==> src/rtl/bcd_down_timer.sv <==
// Multi-digit BCD countdown timer: loads a sanitized BCD preset, counts down
// with digit-wise borrow, pulses done on expiry and can auto-reload the preset.
module bcd_down_timer #(
  parameter int DIGITS = 2
) (
  input  logic                clk,
  input  logic                reset,
  input  logic                load,
  input  logic [4*DIGITS-1:0] preset,
  input  logic                start,
  input  logic                pause,
  input  logic                reload_en,
  output logic [4*DIGITS-1:0] count,
  output logic                busy,
  output logic                done,
  output logic                bcd_err,
  output logic [1:0]          dbg_state
);

  localparam int W = 4 * DIGITS;

  typedef enum logic [1:0] {
    IDLE  = 2'd0,
    RUN   = 2'd1,
    PAUSE = 2'd2
  } state_e;

  state_e         state_q;
  logic [W-1:0]   count_q;
  logic           done_q;
  logic           bcd_err_q;

  logic [W-1:0]   preset_san;
  logic           preset_bad;
  logic [W-1:0]   count_dec;
  logic           borrow;
  logic           count_is_one;
  logic           count_is_zero;
  logic           preset_is_zero;

  // Out-of-range digits clamp to 9 so count can never hold a non-BCD digit.
  always_comb begin
    preset_san = preset;
    preset_bad = 1'b0;
    for (int i = 0; i < DIGITS; i++) begin
      if (preset[4*i +: 4] > 4'd9) begin
        preset_san[4*i +: 4] = 4'd9;
        preset_bad           = 1'b1;
      end
    end
  end

  // Ripple the borrow upward: a zero digit wraps to 9 and keeps borrowing.
  always_comb begin
    count_dec = count_q;
    borrow    = 1'b1;
    for (int i = 0; i < DIGITS; i++) begin
      if (borrow) begin
        if (count_q[4*i +: 4] == 4'd0) begin
          count_dec[4*i +: 4] = 4'd9;
        end else begin
          count_dec[4*i +: 4] = count_q[4*i +: 4] - 4'd1;
          borrow              = 1'b0;
        end
      end
    end
  end

  assign count_is_one   = (count_q == W'(1));
  assign count_is_zero  = (count_q == '0);
  assign preset_is_zero = (preset_san == '0);

  always_ff @(posedge clk or negedge reset) begin
    if (!reset) begin
      state_q   <= IDLE;
      count_q   <= '0;
      done_q    <= 1'b0;
      bcd_err_q <= 1'b0;
    end else begin
      done_q <= 1'b0;
      if (load) begin
        count_q   <= preset_san;
        bcd_err_q <= preset_bad;
        state_q   <= IDLE;
      end else begin
        case (state_q)
          IDLE: begin
            if (start && !count_is_zero) state_q <= RUN;
          end
          RUN: begin
            if (pause) begin
              state_q <= PAUSE;
            end else if (count_is_one) begin
              done_q <= 1'b1;
              if (reload_en && !preset_is_zero) begin
                count_q <= preset_san;
              end else begin
                count_q <= '0;
                state_q <= IDLE;
              end
            end else begin
              count_q <= count_dec;
            end
          end
          PAUSE: begin
            if (!pause) state_q <= RUN;
          end
          default: state_q <= IDLE;
        endcase
      end
    end
  end

  assign count     = count_q;
  assign busy      = (state_q != IDLE);
  assign done      = done_q;
  assign bcd_err   = bcd_err_q;
  assign dbg_state = state_q;

endmodule
==> config.mk <==
export PLATFORM = asap7
export DESIGN_NAME = bcd_down_timer
export DESIGN_NICKNAME = d
export VERILOG_FILES = /design/src/rtl/bcd_down_timer.sv
export SDC_FILE = /design/constraint.sdc
export NUM_CORES = 1
export LEC_CHECK = 0
export BUFFER_PORTS_ARGS = -buffer_cell BUFx2_ASAP7_75t_R
export CAP_MARGIN = 20
export CORE_UTILIZATION = 50
export CORNER = TC
export DETAILED_ROUTE_END_ITERATION = 10
export GPL_ROUTABILITY_DRIVEN = 1
export HOLD_SLACK_MARGIN = 5.0
export PLACE_DENSITY = 0.76
export SETUP_SLACK_MARGIN = 50.0
export SLEW_MARGIN = 5
export SYNTH_ARGS = -nofsm -noshare
export SYNTH_HDL_FRONTEND = slang
export SYNTH_SLANG_ARGS = --single-unit
==> constraint.sdc <==
# times in ps, capacitances in fF
create_clock -name clk -period 360 [get_ports clk]
set_input_delay 54 -clock clk [delete_from_list [all_inputs] [get_ports clk]]
set_output_delay 54 -clock clk [all_outputs]
set_load 2 [all_outputs]
; Yosys cells after proc, flatten, opt, wreduce, memory -nomap -nowiden
; Index checks and enable logic that the tools add are counted.
[totals]
ff_bits = 12
word_cells = 56
out_inout_bits = 13
in_bits = 14
[op_classes]
reduce_logical = 15
n_addsub = 2
n_mux = 24
n_eq_ne = 8
magnitude_cmp = 2
[op_table]
columns = cell, n
row1 = $mux W8, 5
row2 = $mux W4, 5
row3 = $logic_not A8 Y1, 2
row4 = $mux W2, 6
row5 = $eq A8 B1 Y1 const B, 1
row6 = $gt A4 B4 Y1 const B, 2
row7 = $logic_not A4 Y1, 2
row8 = $ne A4 B4 Y1 const B, 2
row9 = $sub A4 B1 Y4 const B, 2
row10 = $mux W1, 7
row11 = $ne A3 B3 Y1 const B, 2
row12 = $pmux W2 S3, 1
row13 = $reduce_and A4 Y1, 1
row14 = $reduce_bool A2 Y1, 2
row15 = $reduce_and A3 Y1, 1
row16 = $reduce_bool A3 Y1, 1
row17 = $eq A2 B1 Y1 const B, 1
row18 = $eq A2 B2 Y1 const B, 1
row19 = $logic_and A1 B1 Y1, 2
row20 = $logic_not A1 Y1, 2
row21 = $logic_not A2 Y1, 1
row22 = $ne A2 B2 Y1 const B, 1
row23 = $reduce_and A2 Y1, 1

; Logic depth before layout (Yosys ltp)
; Gate-level depths: netlist (run 1).
[depth]
word_depth = 10
depth_mapped = 5
ltp_nobuf = 5

; Worst setup path before layout (run 1)
; Ideal clock, no wire load.
[synth_path]
path_type = reg-to-reg
start = register count_q[5] (netlist: count[5])
end = register count_q[3] (netlist: count[3])
arrival_ps = 242.4
n_path_buf = 0
synth_period_minus_slack_ps = 263.2
t_required_ps = 339.2
path_slack_ps = 96.8
setup_ps = 20.8
path_stages_with_launch = 6
cell_sequence = DFFASRHQNx1 AND4x2 AND5x2 AO21x2 AO22x2 AO32x2
[synth_via]
elab_chain_len = 5
[synth_rtl]
columns = element, line_no
row1 = from (decl), 29  ; logic [W-1:0] count_q;
row2 = from (signal assigned), 82  ; count_q <= preset_san;
row3 = from (signal assigned), 96  ; count_q <= preset_san;
row4 = from (signal assigned), 102  ; count_q <= count_dec;
row5 = $eq A8 B1 Y1, 69  ; assign count_is_one = (count_q == W'(1));
row6 = $mux W8, 93  ; end else if (count_is_one) begin
row7 = $mux W8, 91  ; if (pause) begin
row8 = $mux W8, 86  ; case (state_q)
row9 = $mux W8, 81  ; if (load) begin
; Every way passes these cells. The select of a mux whose other input is x is not followed.
; A chain may end at the register's enable or synchronous reset.

; Worst setup path after layout (run 1)
; Same ends and word-level chain as after synthesis.

==> impl_metrics.csv, run 1 <==
group,metric,value,unit
finish,final_cells,185,
sta,fin_crit_sh,0.773,
logic_synthesis,yosys_warnings,1,
drt,via_per_inst,6.18,
place,routabilityCongestion,0.503,
finish,stdcell_area,17.0,um^2
clocking,numCtsBuffers,3,
logic_synthesis,synthDistinctLibCells,28,
clocking,cts-root-buf,"BUFx2",
clocking,cts-hold-fix-buffers,0,
clocking,cts_tree,"built",
sta,fmax,3.60,GHz
drt,wl_m3,131,um
worst_setup_path,path_max_fanout,6,
drt,drtPass1Iterations,2,
floorplan,boundaryPins,27,
sta,rsz0062_at_grt,"false",
logic_synthesis,synth-seq-area-share,0.342,
clocking,max-clock-path-buffers,2,
global_route,overflow,0,
floorplan,start_util,0.533,
drt,vias,1143,
finish,area_growth,27.5,%
finish,nNetsFinal,164,
clocking,postCtsSetupRepairBufs,0,
drt,m2Wirelength,105,um
sta,final_hold_viol_count,0,
floorplan,core-area,24.9,um^2
sta,worstMarginPinSlew,93.7,ps
worst_setup_path,crit_type,"register to register",
power_and_ir_drop,total_power,142,uW
power_and_ir_drop,power_density,8360,mW/mm^2
sta,fin_crit,278,ps
worst_setup_path,critPathRequiredTime,385,ps
floorplan,dieArea,51.2,um^2
power_and_ir_drop,ir_worst_vdd,2.88,mV
worst_hold_path,hold_class,"input port to asynchronous set/reset pin",
drt,routed_wl,286,um
drt,drc,0,
worst_setup_path,cp-end-kind,"register",
drt,drt-initial-drc-count,30,
global_route,grt_max_degree,17,
global_route,track_usage,0.0752,
clocking,clock_latency,41,ps
place,hpwlAfterDp,235,um
clocking,cts_resized,0,
finish,diodes,0,
clocking,cts_max_level,1,
worst_setup_path,startpoint_type,"register",
drt,ant_nets,0,
global_route,grt_pass1_vias,1140,
clocking,clk_pin_slew_worst_paths,24,ps
place,placed_area,16.6,um^2
flow_run,maxCapViolCount,0,
logic_synthesis,ys_seq_elements,12,
finish,final_common_cell,"BUFx2",
sta,max-slew-margin-rel,0.707,
logic_synthesis,postSynthAreaPerCell,0.121,um^2
place,port_buffers,26,
sta,final.setup.tns,0,ps
sta,fin_skew,2.45,ps
finish,layout_common_cells,"BUFx2 (29), INVx1 (19), OA21x2 (12), DFFASRHQNx1 (12), TIEHIx1 (12)",
global_route,grt_pass1_wl,494,um
drt,avgRoutedWirePerCell,1.55,um
finish,drive_gt1_frac,0.403,
worst_setup_path,cp.arrival,303,ps
logic_synthesis,synth_area,13.3,um^2
run_status,status,"finished, final reports clean",
power_and_ir_drop,p_leak,11.4,nW
floorplan,row_count,18,
sta,maxSlewViolCount,0,
floorplan,die_w,7.16,um
place,placed_cells,181,
drt,m4WireLength,32,um
floorplan,die_h,7.16,um
sta,setup_viol,0,
clocking,cts_sinks,12,
logic_synthesis,postSynthCellCount,110,
[registers in the layout, summed over array words and instances (netlist names)]
signal     cells
bcd_err        1
count          8
dbg_state      2
done           1
[path summary, 6_finish.rpt]
path,start,endpoint,cells past startpoint,slack (ps)
min,reset,count[7]$_DFFE_PN0P_,1,9
max,count[5]$_DFFE_PN0P_,count[3]$_DFFE_PN0P_,5,82
min in group clk,pause,dbg_state[1]$_DFFE_PN0P_,2,29
max reg2reg,count[5]$_DFFE_PN0P_,count[3]$_DFFE_PN0P_,5,82
min reg2reg,count[5]$_DFFE_PN0P_,count[5]$_DFFE_PN0P_,1,68
max in group asynchronous,reset,dbg_state[0]$_DFFE_PN0P_,1,333
[final cells by class]
type                       instances  area, um^2
clock buffer                       4       0.394
tie                               12       0.525
inverter                          20       0.904
timing repair buffer              26        1.90
sequential                        12        4.55
tap                               36        1.05
multi-input combinational         75        7.64
fill                             153        7.98
[layer usage]
metal	vias up	share of wire	global-route usage
M6	0	0	0
M2	601	0.37	0.160
M5	0	0.059	0.0397
M3	73	0.46	0.146
M4	17	0.11	0.0240
M7	-	0	0
M1	452	-	-
[Yosys cell counts, drive strengths merged]
master	number	area, um^2
OR3	5	0.437
OA211	1	0.117
INV	20	0.904
AO22	2	0.277
AND5	1	0.292
OR2	3	0.262
AND4	3	0.335
NAND2	5	0.437
TIEHI	1	0.0437
AND3	8	0.700
AND2	5	0.437
XOR2	1	0.160
OA21	12	1.22
DFFASRHQN	12	4.55
OAI21	2	0.233
AO21	12	1.08
OR4	4	0.408
NOR2	3	0.262
AOI21	3	0.350
AO32	4	0.481
BUF	2	0.160
AO221	1	0.146
[through the flow]
step,setup WS (ps),hold WS (ps),util
2_1_floorplan,96.8,32.8,-
3_3_place_gp,88.3,59.7,0.664
3_5_place_dp,85.8,59.8,0.664
4_1_cts,83.3,9.51,0.680
5_1_grt,78.0,8.83,0.680
6_report,81.9,9.27,0.680
[cell families after synthesis]
family / Yosys count / synth area share
AOI/OAI and AO/OA: 37 / 0.294
and+or+nand+nor: 37 / 0.269
buffers and inverters: 22 / 0.0800
DFF: 12 / 0.342
xor gates and xnor gates: 1 / 0.0121
other: 1 / 0.00329
[power by group]
group          total (mW)  switching, mW  internal (mW)
Clock              0.0315         0.0137         0.0178
Combinational      0.0610         0.0299         0.0311
Sequential         0.0492         0.0103         0.0389
Total               0.142         0.0539         0.0878
[worst max-delay path, stage by stage (launching register included)]
cell	delay [ps]
DFFASRHQNx1	79
AND4x2	52
AND5x2	50
AO21x2	29
AO22x2	22
AO32x2	28
(Power assumes the default switching activity.)
==> inputs of run 2 (changes only) <==
--- a/config.mk
+++ b/config.mk
@@ -7,7 +7,7 @@
 export LEC_CHECK = 0
 export BUFFER_PORTS_ARGS = -buffer_cell BUFx2_ASAP7_75t_R
 export CAP_MARGIN = 20
-export CORE_UTILIZATION = 50
+export CORE_UTILIZATION = 48
 export CORNER = TC
 export DETAILED_ROUTE_END_ITERATION = 10
 export GPL_ROUTABILITY_DRIVEN = 1
==> constraint.sdc (replaced) <==
# times in ps, capacitances in fF
create_clock -name clk -period 252 [get_ports clk]
set_input_delay 37.8 -clock clk [delete_from_list [all_inputs] [get_ports clk]]
set_output_delay 37.8 -clock clk [all_outputs]
set_load 2 [all_outputs]
==> run 2 against run 1 <==
Sequential share of layout area is 4.8 points lower; cell area is 22% higher; critical path depth stayed put; worst hold slack worse by 2.1 ps; die area is 3.0% higher; count of clock-buffer cells in the layout stayed put.
==> impl_metrics.csv, run 2 (synthesized netlist as in run 1, its figures left out) <==
group,metric,value,unit
worst_setup_path,cp-end-kind,"register",
global_route,grt_pass1_vias,1276,
place,routabilityCongestion,0.496,
finish,drive_gt1_frac,0.552,
sta,setup_viol,0,
worst_setup_path,cp.arrival,265,ps
power_and_ir_drop,p_leak,17.3,nW
sta,fmax,4.18,GHz
worst_setup_path,r2r_start,"count[4]$_DFFE_PN0P_",
floorplan,start_util,0.500,
sta,worstMarginPinSlew,87.8,ps
clocking,cts_sinks,12,
worst_setup_path,critical_path.max_stage_delay,62,ps
floorplan,boundaryPins,27,
worst_setup_path,critPathRequiredTime,278,ps
drt,routed_wl,356,um
drt,drtPass1Iterations,2,
drt,ant_nets,0,
clocking,clock_latency,42,ps
global_route,grt_max_degree,16,
worst_setup_path,worstReg2RegEnd,"count[3]$_DFFE_PN0P_",
power_and_ir_drop,ir_worst_vdd,6.87,mV
worst_setup_path,regToRegSetupSlack,13,ps
drt,drt-initial-drc-count,27,
global_route,m3_usage,0.169,
clocking,cts-root-buf,"BUFx2",
sta,rsz0062_at_grt,"true",
clocking,clk_pin_slew_worst_paths,24,ps
floorplan,core-area,26.6,um^2
finish,diodes,0,
finish,stdcell_area,20.7,um^2
floorplan,die_w,7.26,um
finish,final_common_cell,"BUFx3",
drt,drc,0,
sta,whs,7.14,ps
place,placed_area,17.5,um^2
finish,area_growth,55.4,%
global_route,overflow,0,
clocking,cts_tree,"built",
finish,fillers,150,
floorplan,row_count,19,
worst_setup_path,cp_slowest_cell,"DFFASRHQNx1",
worst_hold_path,hold_class,"input port to asynchronous set/reset pin",
flow_run,maxCapViolCount,0,
floorplan,die_h,7.26,um
drt,via_per_inst,6.14,
run_status,status,"finished, final reports clean",
worst_setup_path,worstPathCellList,"AND4x2 -> AND5x2 -> AO21x2 -> AO22x2 -> AO32x2",
sta,maxSlewViolCount,0,
worst_setup_path,startpoint_type,"register",
sta,fin_crit_sh,0.949,
clocking,cts_max_level,1,
worst_setup_path,crit_type,"register to register",
clocking,numCtsBuffers,3,
global_route,busiest_layer,"M2",
finish,nNetsFinal,196,
power_and_ir_drop,power_density,12400,mW/mm^2
global_route,m2_usage,0.170,
global_route,grt_use_m4,0.0162,
worst_setup_path,critPathBufInv,0,
sta,max-slew-margin-rel,0.726,
worst_setup_path,path_max_fanout,5,
sta,fin_crit,239,ps
sta,final_hold_viol_count,0,
worst_setup_path,r2r_cells,5,
drt,vias,1345,
finish,layout_common_cells,"BUFx3 (31), BUFx2 (21), INVx1 (14)",
clocking,max-clock-path-buffers,2,
drt,avgRoutedWirePerCell,1.63,um
floorplan,dieArea,52.8,um^2
place,port_buffers,26,
worst_setup_path,crit_family,"simple AND/OR/NAND/NOR gates",
finish,largest_register_ffs,8,
place,hpwlAfterDp,248,um
global_route,grt_pass1_wl,538,um
sta,fin_skew,3.20,ps
global_route,track_usage,0.0805,
[run 2: cell types whose count changed in the layout (fill, tap and decap cells not counted), sizes merged]
| cell | delta |
|---|---|
| BUF | +32 |
[run 2: how the worst max path moves through the flow]
| stage | to | cells past startpoint | slack [ps] | start |
|---|---|---|---|---|
| global placement | count[3]$_DFFE_PN0P_ | 5 | 15 | count[5]$_DFFE_PN0P_ |
| finish | count[3]$_DFFE_PN0P_ | 5 | 13 | count[4]$_DFFE_PN0P_ |
| detailed placement | count[3]$_DFFE_PN0P_ | 5 | 10 | count[4]$_DFFE_PN0P_ |
| global route | count[3]$_DFFE_PN0P_ | 5 | 10 | count[6]$_DFFE_PN0P_ |
| CTS | count[3]$_DFFE_PN0P_ | 5 | 15 | count[5]$_DFFE_PN0P_ |
| floorplan | count[3]$_DFFE_PN0P_ | 5 | -6 | count[5]$_DFFE_PN0P_ |
[run 2: layer usage]
metal,wire [um],vias to the layer above
M1,-,516
M2,113,704
M3,188,108
M4,42,17
M5,11,0
M6,0,0
M7,0,-
[run 2: cell type report]
type	instances	area, um^2	area share
Inverter	20	1.02	0.0494
Clock buffer	4	0.394	0.0191
Sequential cell	12	4.55	0.220
Tie cell	12	0.525	0.0254
Multi-Input combinational cell	75	7.73	0.374
Timing Repair Buffer	58	5.34	0.258
Tap cell	38	1.11	0.0536
[run 2: through the flow]
stage               worst slack, ps  cells  setup TNS, ps  utilization  power (mW)
floorplan                     -5.70    121          -10.3            -       0.135
global placement               14.7    193              0        0.658       0.170
detailed placement             10.3    193              0        0.658       0.171
CTS                            15.1    212              0        0.751       0.245
global route                   9.84    219              0        0.777       0.264
finish                         12.8    219              0        0.777       0.257
[run 2: timing repair]
action	4_1_cts	5_1_grt
pin swaps	5	3
setup buffers	14	7
resized for setup	23	5
endpoints found under the hold margin	12	0
setup endpoints to repair	16	19
gates cloned	0	0
hold buffers	1	0
[run 2: power by group]
group          internal (mW)  switching [mW]  total, mW
clock network         0.0254          0.0193     0.0447
logic                 0.0844          0.0645      0.149
registers             0.0555         0.00765     0.0632
total                  0.165          0.0915      0.257
==> inputs of run 3 (changes only) <==
--- a/config.mk
+++ b/config.mk
@@ -7,12 +7,11 @@
 export LEC_CHECK = 0
 export BUFFER_PORTS_ARGS = -buffer_cell BUFx2_ASAP7_75t_R
 export CAP_MARGIN = 20
-export CORE_UTILIZATION = 48
+export CORE_UTILIZATION = 45
 export CORNER = TC
 export DETAILED_ROUTE_END_ITERATION = 10
-export GPL_ROUTABILITY_DRIVEN = 1
 export HOLD_SLACK_MARGIN = 5.0
-export PLACE_DENSITY = 0.76
+export PLACE_DENSITY = 0.72
 export SETUP_SLACK_MARGIN = 50.0
 export SLEW_MARGIN = 5
 export SYNTH_ARGS = -nofsm -noshare
==> run 3 against run 2 <==
Worst hold slack improved by 3.0 ps; clock skew increased by 0.12 ps; register-to-register slack about the same; critical path type unchanged; largest cell class unchanged; via count decreased by 3.0%; critical endpoint unchanged; critical path depth unchanged; global-route usage decreased by 0.45 points; utilization decreased by 5.5 points; cell count decreased by 2.7%; sequential share of layout area increased by 0.74 points; flip-flop and latch count unchanged; die area increased by 4.8%.
==> impl_metrics.csv, run 3 (synthesized netlist as in run 1, its figures left out) <==
group,metric,value,unit
finish,nNetsFinal,190,
worst_hold_path,hold_class,"input port to asynchronous set/reset pin",
clocking,cts_max_level,1,
power_and_ir_drop,total_power,249,uW
global_route,overflow,0,
drt,vias,1305,
run_status,status,"finished, final reports clean",
finish,layout_common_cells,"BUFx3 (26), BUFx2 (24), INVx1 (14)",
drt,avgRoutedWirePerCell,1.55,um
sta,worstMarginPinSlew,89.3,ps
place,routabilityCongestion,0.490,
drt,drtPass1Iterations,2,
clocking,clk_pin_slew_worst_paths,21,ps
floorplan,row_count,19,
clocking,cts-root-buf,"BUFx2",
clocking,cts_sinks,12,
drt,drt-initial-drc-count,20,
worst_setup_path,r2r_start,"count[7]$_DFFE_PN0P_",
finish,diodes,0,
finish,drive_gt1_frac,0.537,
sta,fmax,4.18,GHz
clocking,cts_tree,"built",
sta,whs,10.1,ps
drt,ant_nets,0,
sta,setup_viol,0,
sta,rsz0062_at_grt,"true",
power_and_ir_drop,p_leak,15.9,nW
drt,m2Wirelength,118,um
worst_setup_path,worstReg2RegEnd,"count[3]$_DFFE_PN0P_",
floorplan,core-area,27.7,um^2
place,placed_area,17.5,um^2
finish,stdcell_area,20.0,um^2
finish,multi_input_area,7.89,um^2
sta,fin_skew,3.32,ps
drt,routed_wl,331,um
drt,m4WireLength,36,um
finish,final_common_cell,"BUFx3",
place,port_buffers,26,
finish,area_growth,50.3,%
worst_setup_path,cp-end-kind,"register",
drt,wl_m3,161,um
clocking,numCtsBuffers,3,
worst_setup_path,r2r_cells,5,
place,placed_cells,193,
finish,final_cells,213,
sta,maxSlewViolCount,0,
finish,ff_latch_area,4.55,um^2
floorplan,die_w,7.44,um
worst_setup_path,path_max_fanout,5,
global_route,grt_max_degree,15,
power_and_ir_drop,power_density,12400,mW/mm^2
finish,fillers,160,
floorplan,start_util,0.480,
place,hpwlAfterDp,259,um
sta,fin_crit_sh,0.950,
power_and_ir_drop,ir_worst_vdd,6.42,mV
flow_run,maxCapViolCount,0,
drt,via_per_inst,6.13,
global_route,grt_pass1_vias,1249,
finish,largest_register_ffs,8,
floorplan,die_h,7.44,um
clocking,max-clock-path-buffers,2,
worst_setup_path,startpoint_type,"register",
floorplan,dieArea,55.3,um^2
sta,fin_crit,240,ps
global_route,track_usage,0.0760,
worst_setup_path,cp.arrival,264,ps
floorplan,boundaryPins,27,
worst_setup_path,crit_type,"register to register",
clocking,clock_latency,41,ps
global_route,grt_pass1_wl,560,um
drt,drc,0,
worst_setup_path,critPathRequiredTime,276,ps
sta,final_hold_viol_count,0,
worst_setup_path,regToRegSetupSlack,12,ps
sta,max-slew-margin-rel,0.721,
[run 3: cell type report]
class / instances / share of cell area
Sequential cell: 12 / 0.228
Tie cell: 12 / 0.0263
Tap cell: 38 / 0.0554
Multi-Input combinational cell: 75 / 0.395
Clock buffer: 4 / 0.0197
Timing Repair Buffer: 52 / 0.227
Inverter: 20 / 0.0496
[run 3: power by group]
group	total [mW]	switching, mW	internal [mW]
combinational	0.142	0.0630	0.0793
clock	0.0438	0.0185	0.0254
sequential	0.0625	0.00696	0.0555
[run 3: per-layer routing]
layer | vias to the layer above | share of wire | track usage
M1 | 504 | - | -
M2 | 682 | 0.36 | 0.169
M3 | 102 | 0.49 | 0.151
M4 | 17 | 0.11 | 0.0217
M5 | 0 | 0.045 | 0.0296
M6 | 0 | 0 | 0
M7 | - | 0 | 0
[run 3: critical path, cell delays in order, from the launching register on]
cell and delay (ps):
DFFASRHQNx1 62, AND4x2 41, AND5x2 43, AO21x2 28, AO22x2 22, AO32x2 28
[run 3: timing repair]
action | 4_1_cts | 5_1_grt
endpoints found under the hold margin | 12 | 0
pin swaps | 7 | 5
resized for setup | 12 | 9
setup endpoints to repair | 16 | 18
setup buffers | 11 | 4
hold buffers | 1 | 0
[run 3: through the flow]
step / setup TNS (ps) / setup WS (ps) / util
after floorplan: -10.3 / -5.70 / -
final: 0 / 12.5 / 0.722
after global routing: 0 / 8.80 / 0.722
after detailed placement: 0 / 10.5 / 0.632
after global placement: 0 / 14.3 / 0.632
after CTS: 0 / 14.3 / 0.698
[run 3: how the worst max path moves through the flow]
stage | startpoint | to | slack (ps)
after floorplan | count[5]$_DFFE_PN0P_ | count[3]$_DFFE_PN0P_ | -6
after global placement | count[4]$_DFFE_PN0P_ | count[3]$_DFFE_PN0P_ | 14
after detailed placement | count[5]$_DFFE_PN0P_ | count[7]$_DFFE_PN0P_ | 11
after CTS | count[5]$_DFFE_PN0P_ | count[3]$_DFFE_PN0P_ | 14
after global routing | count[7]$_DFFE_PN0P_ | count[7]$_DFFE_PN0P_ | 9
final | count[7]$_DFFE_PN0P_ | count[3]$_DFFE_PN0P_ | 12
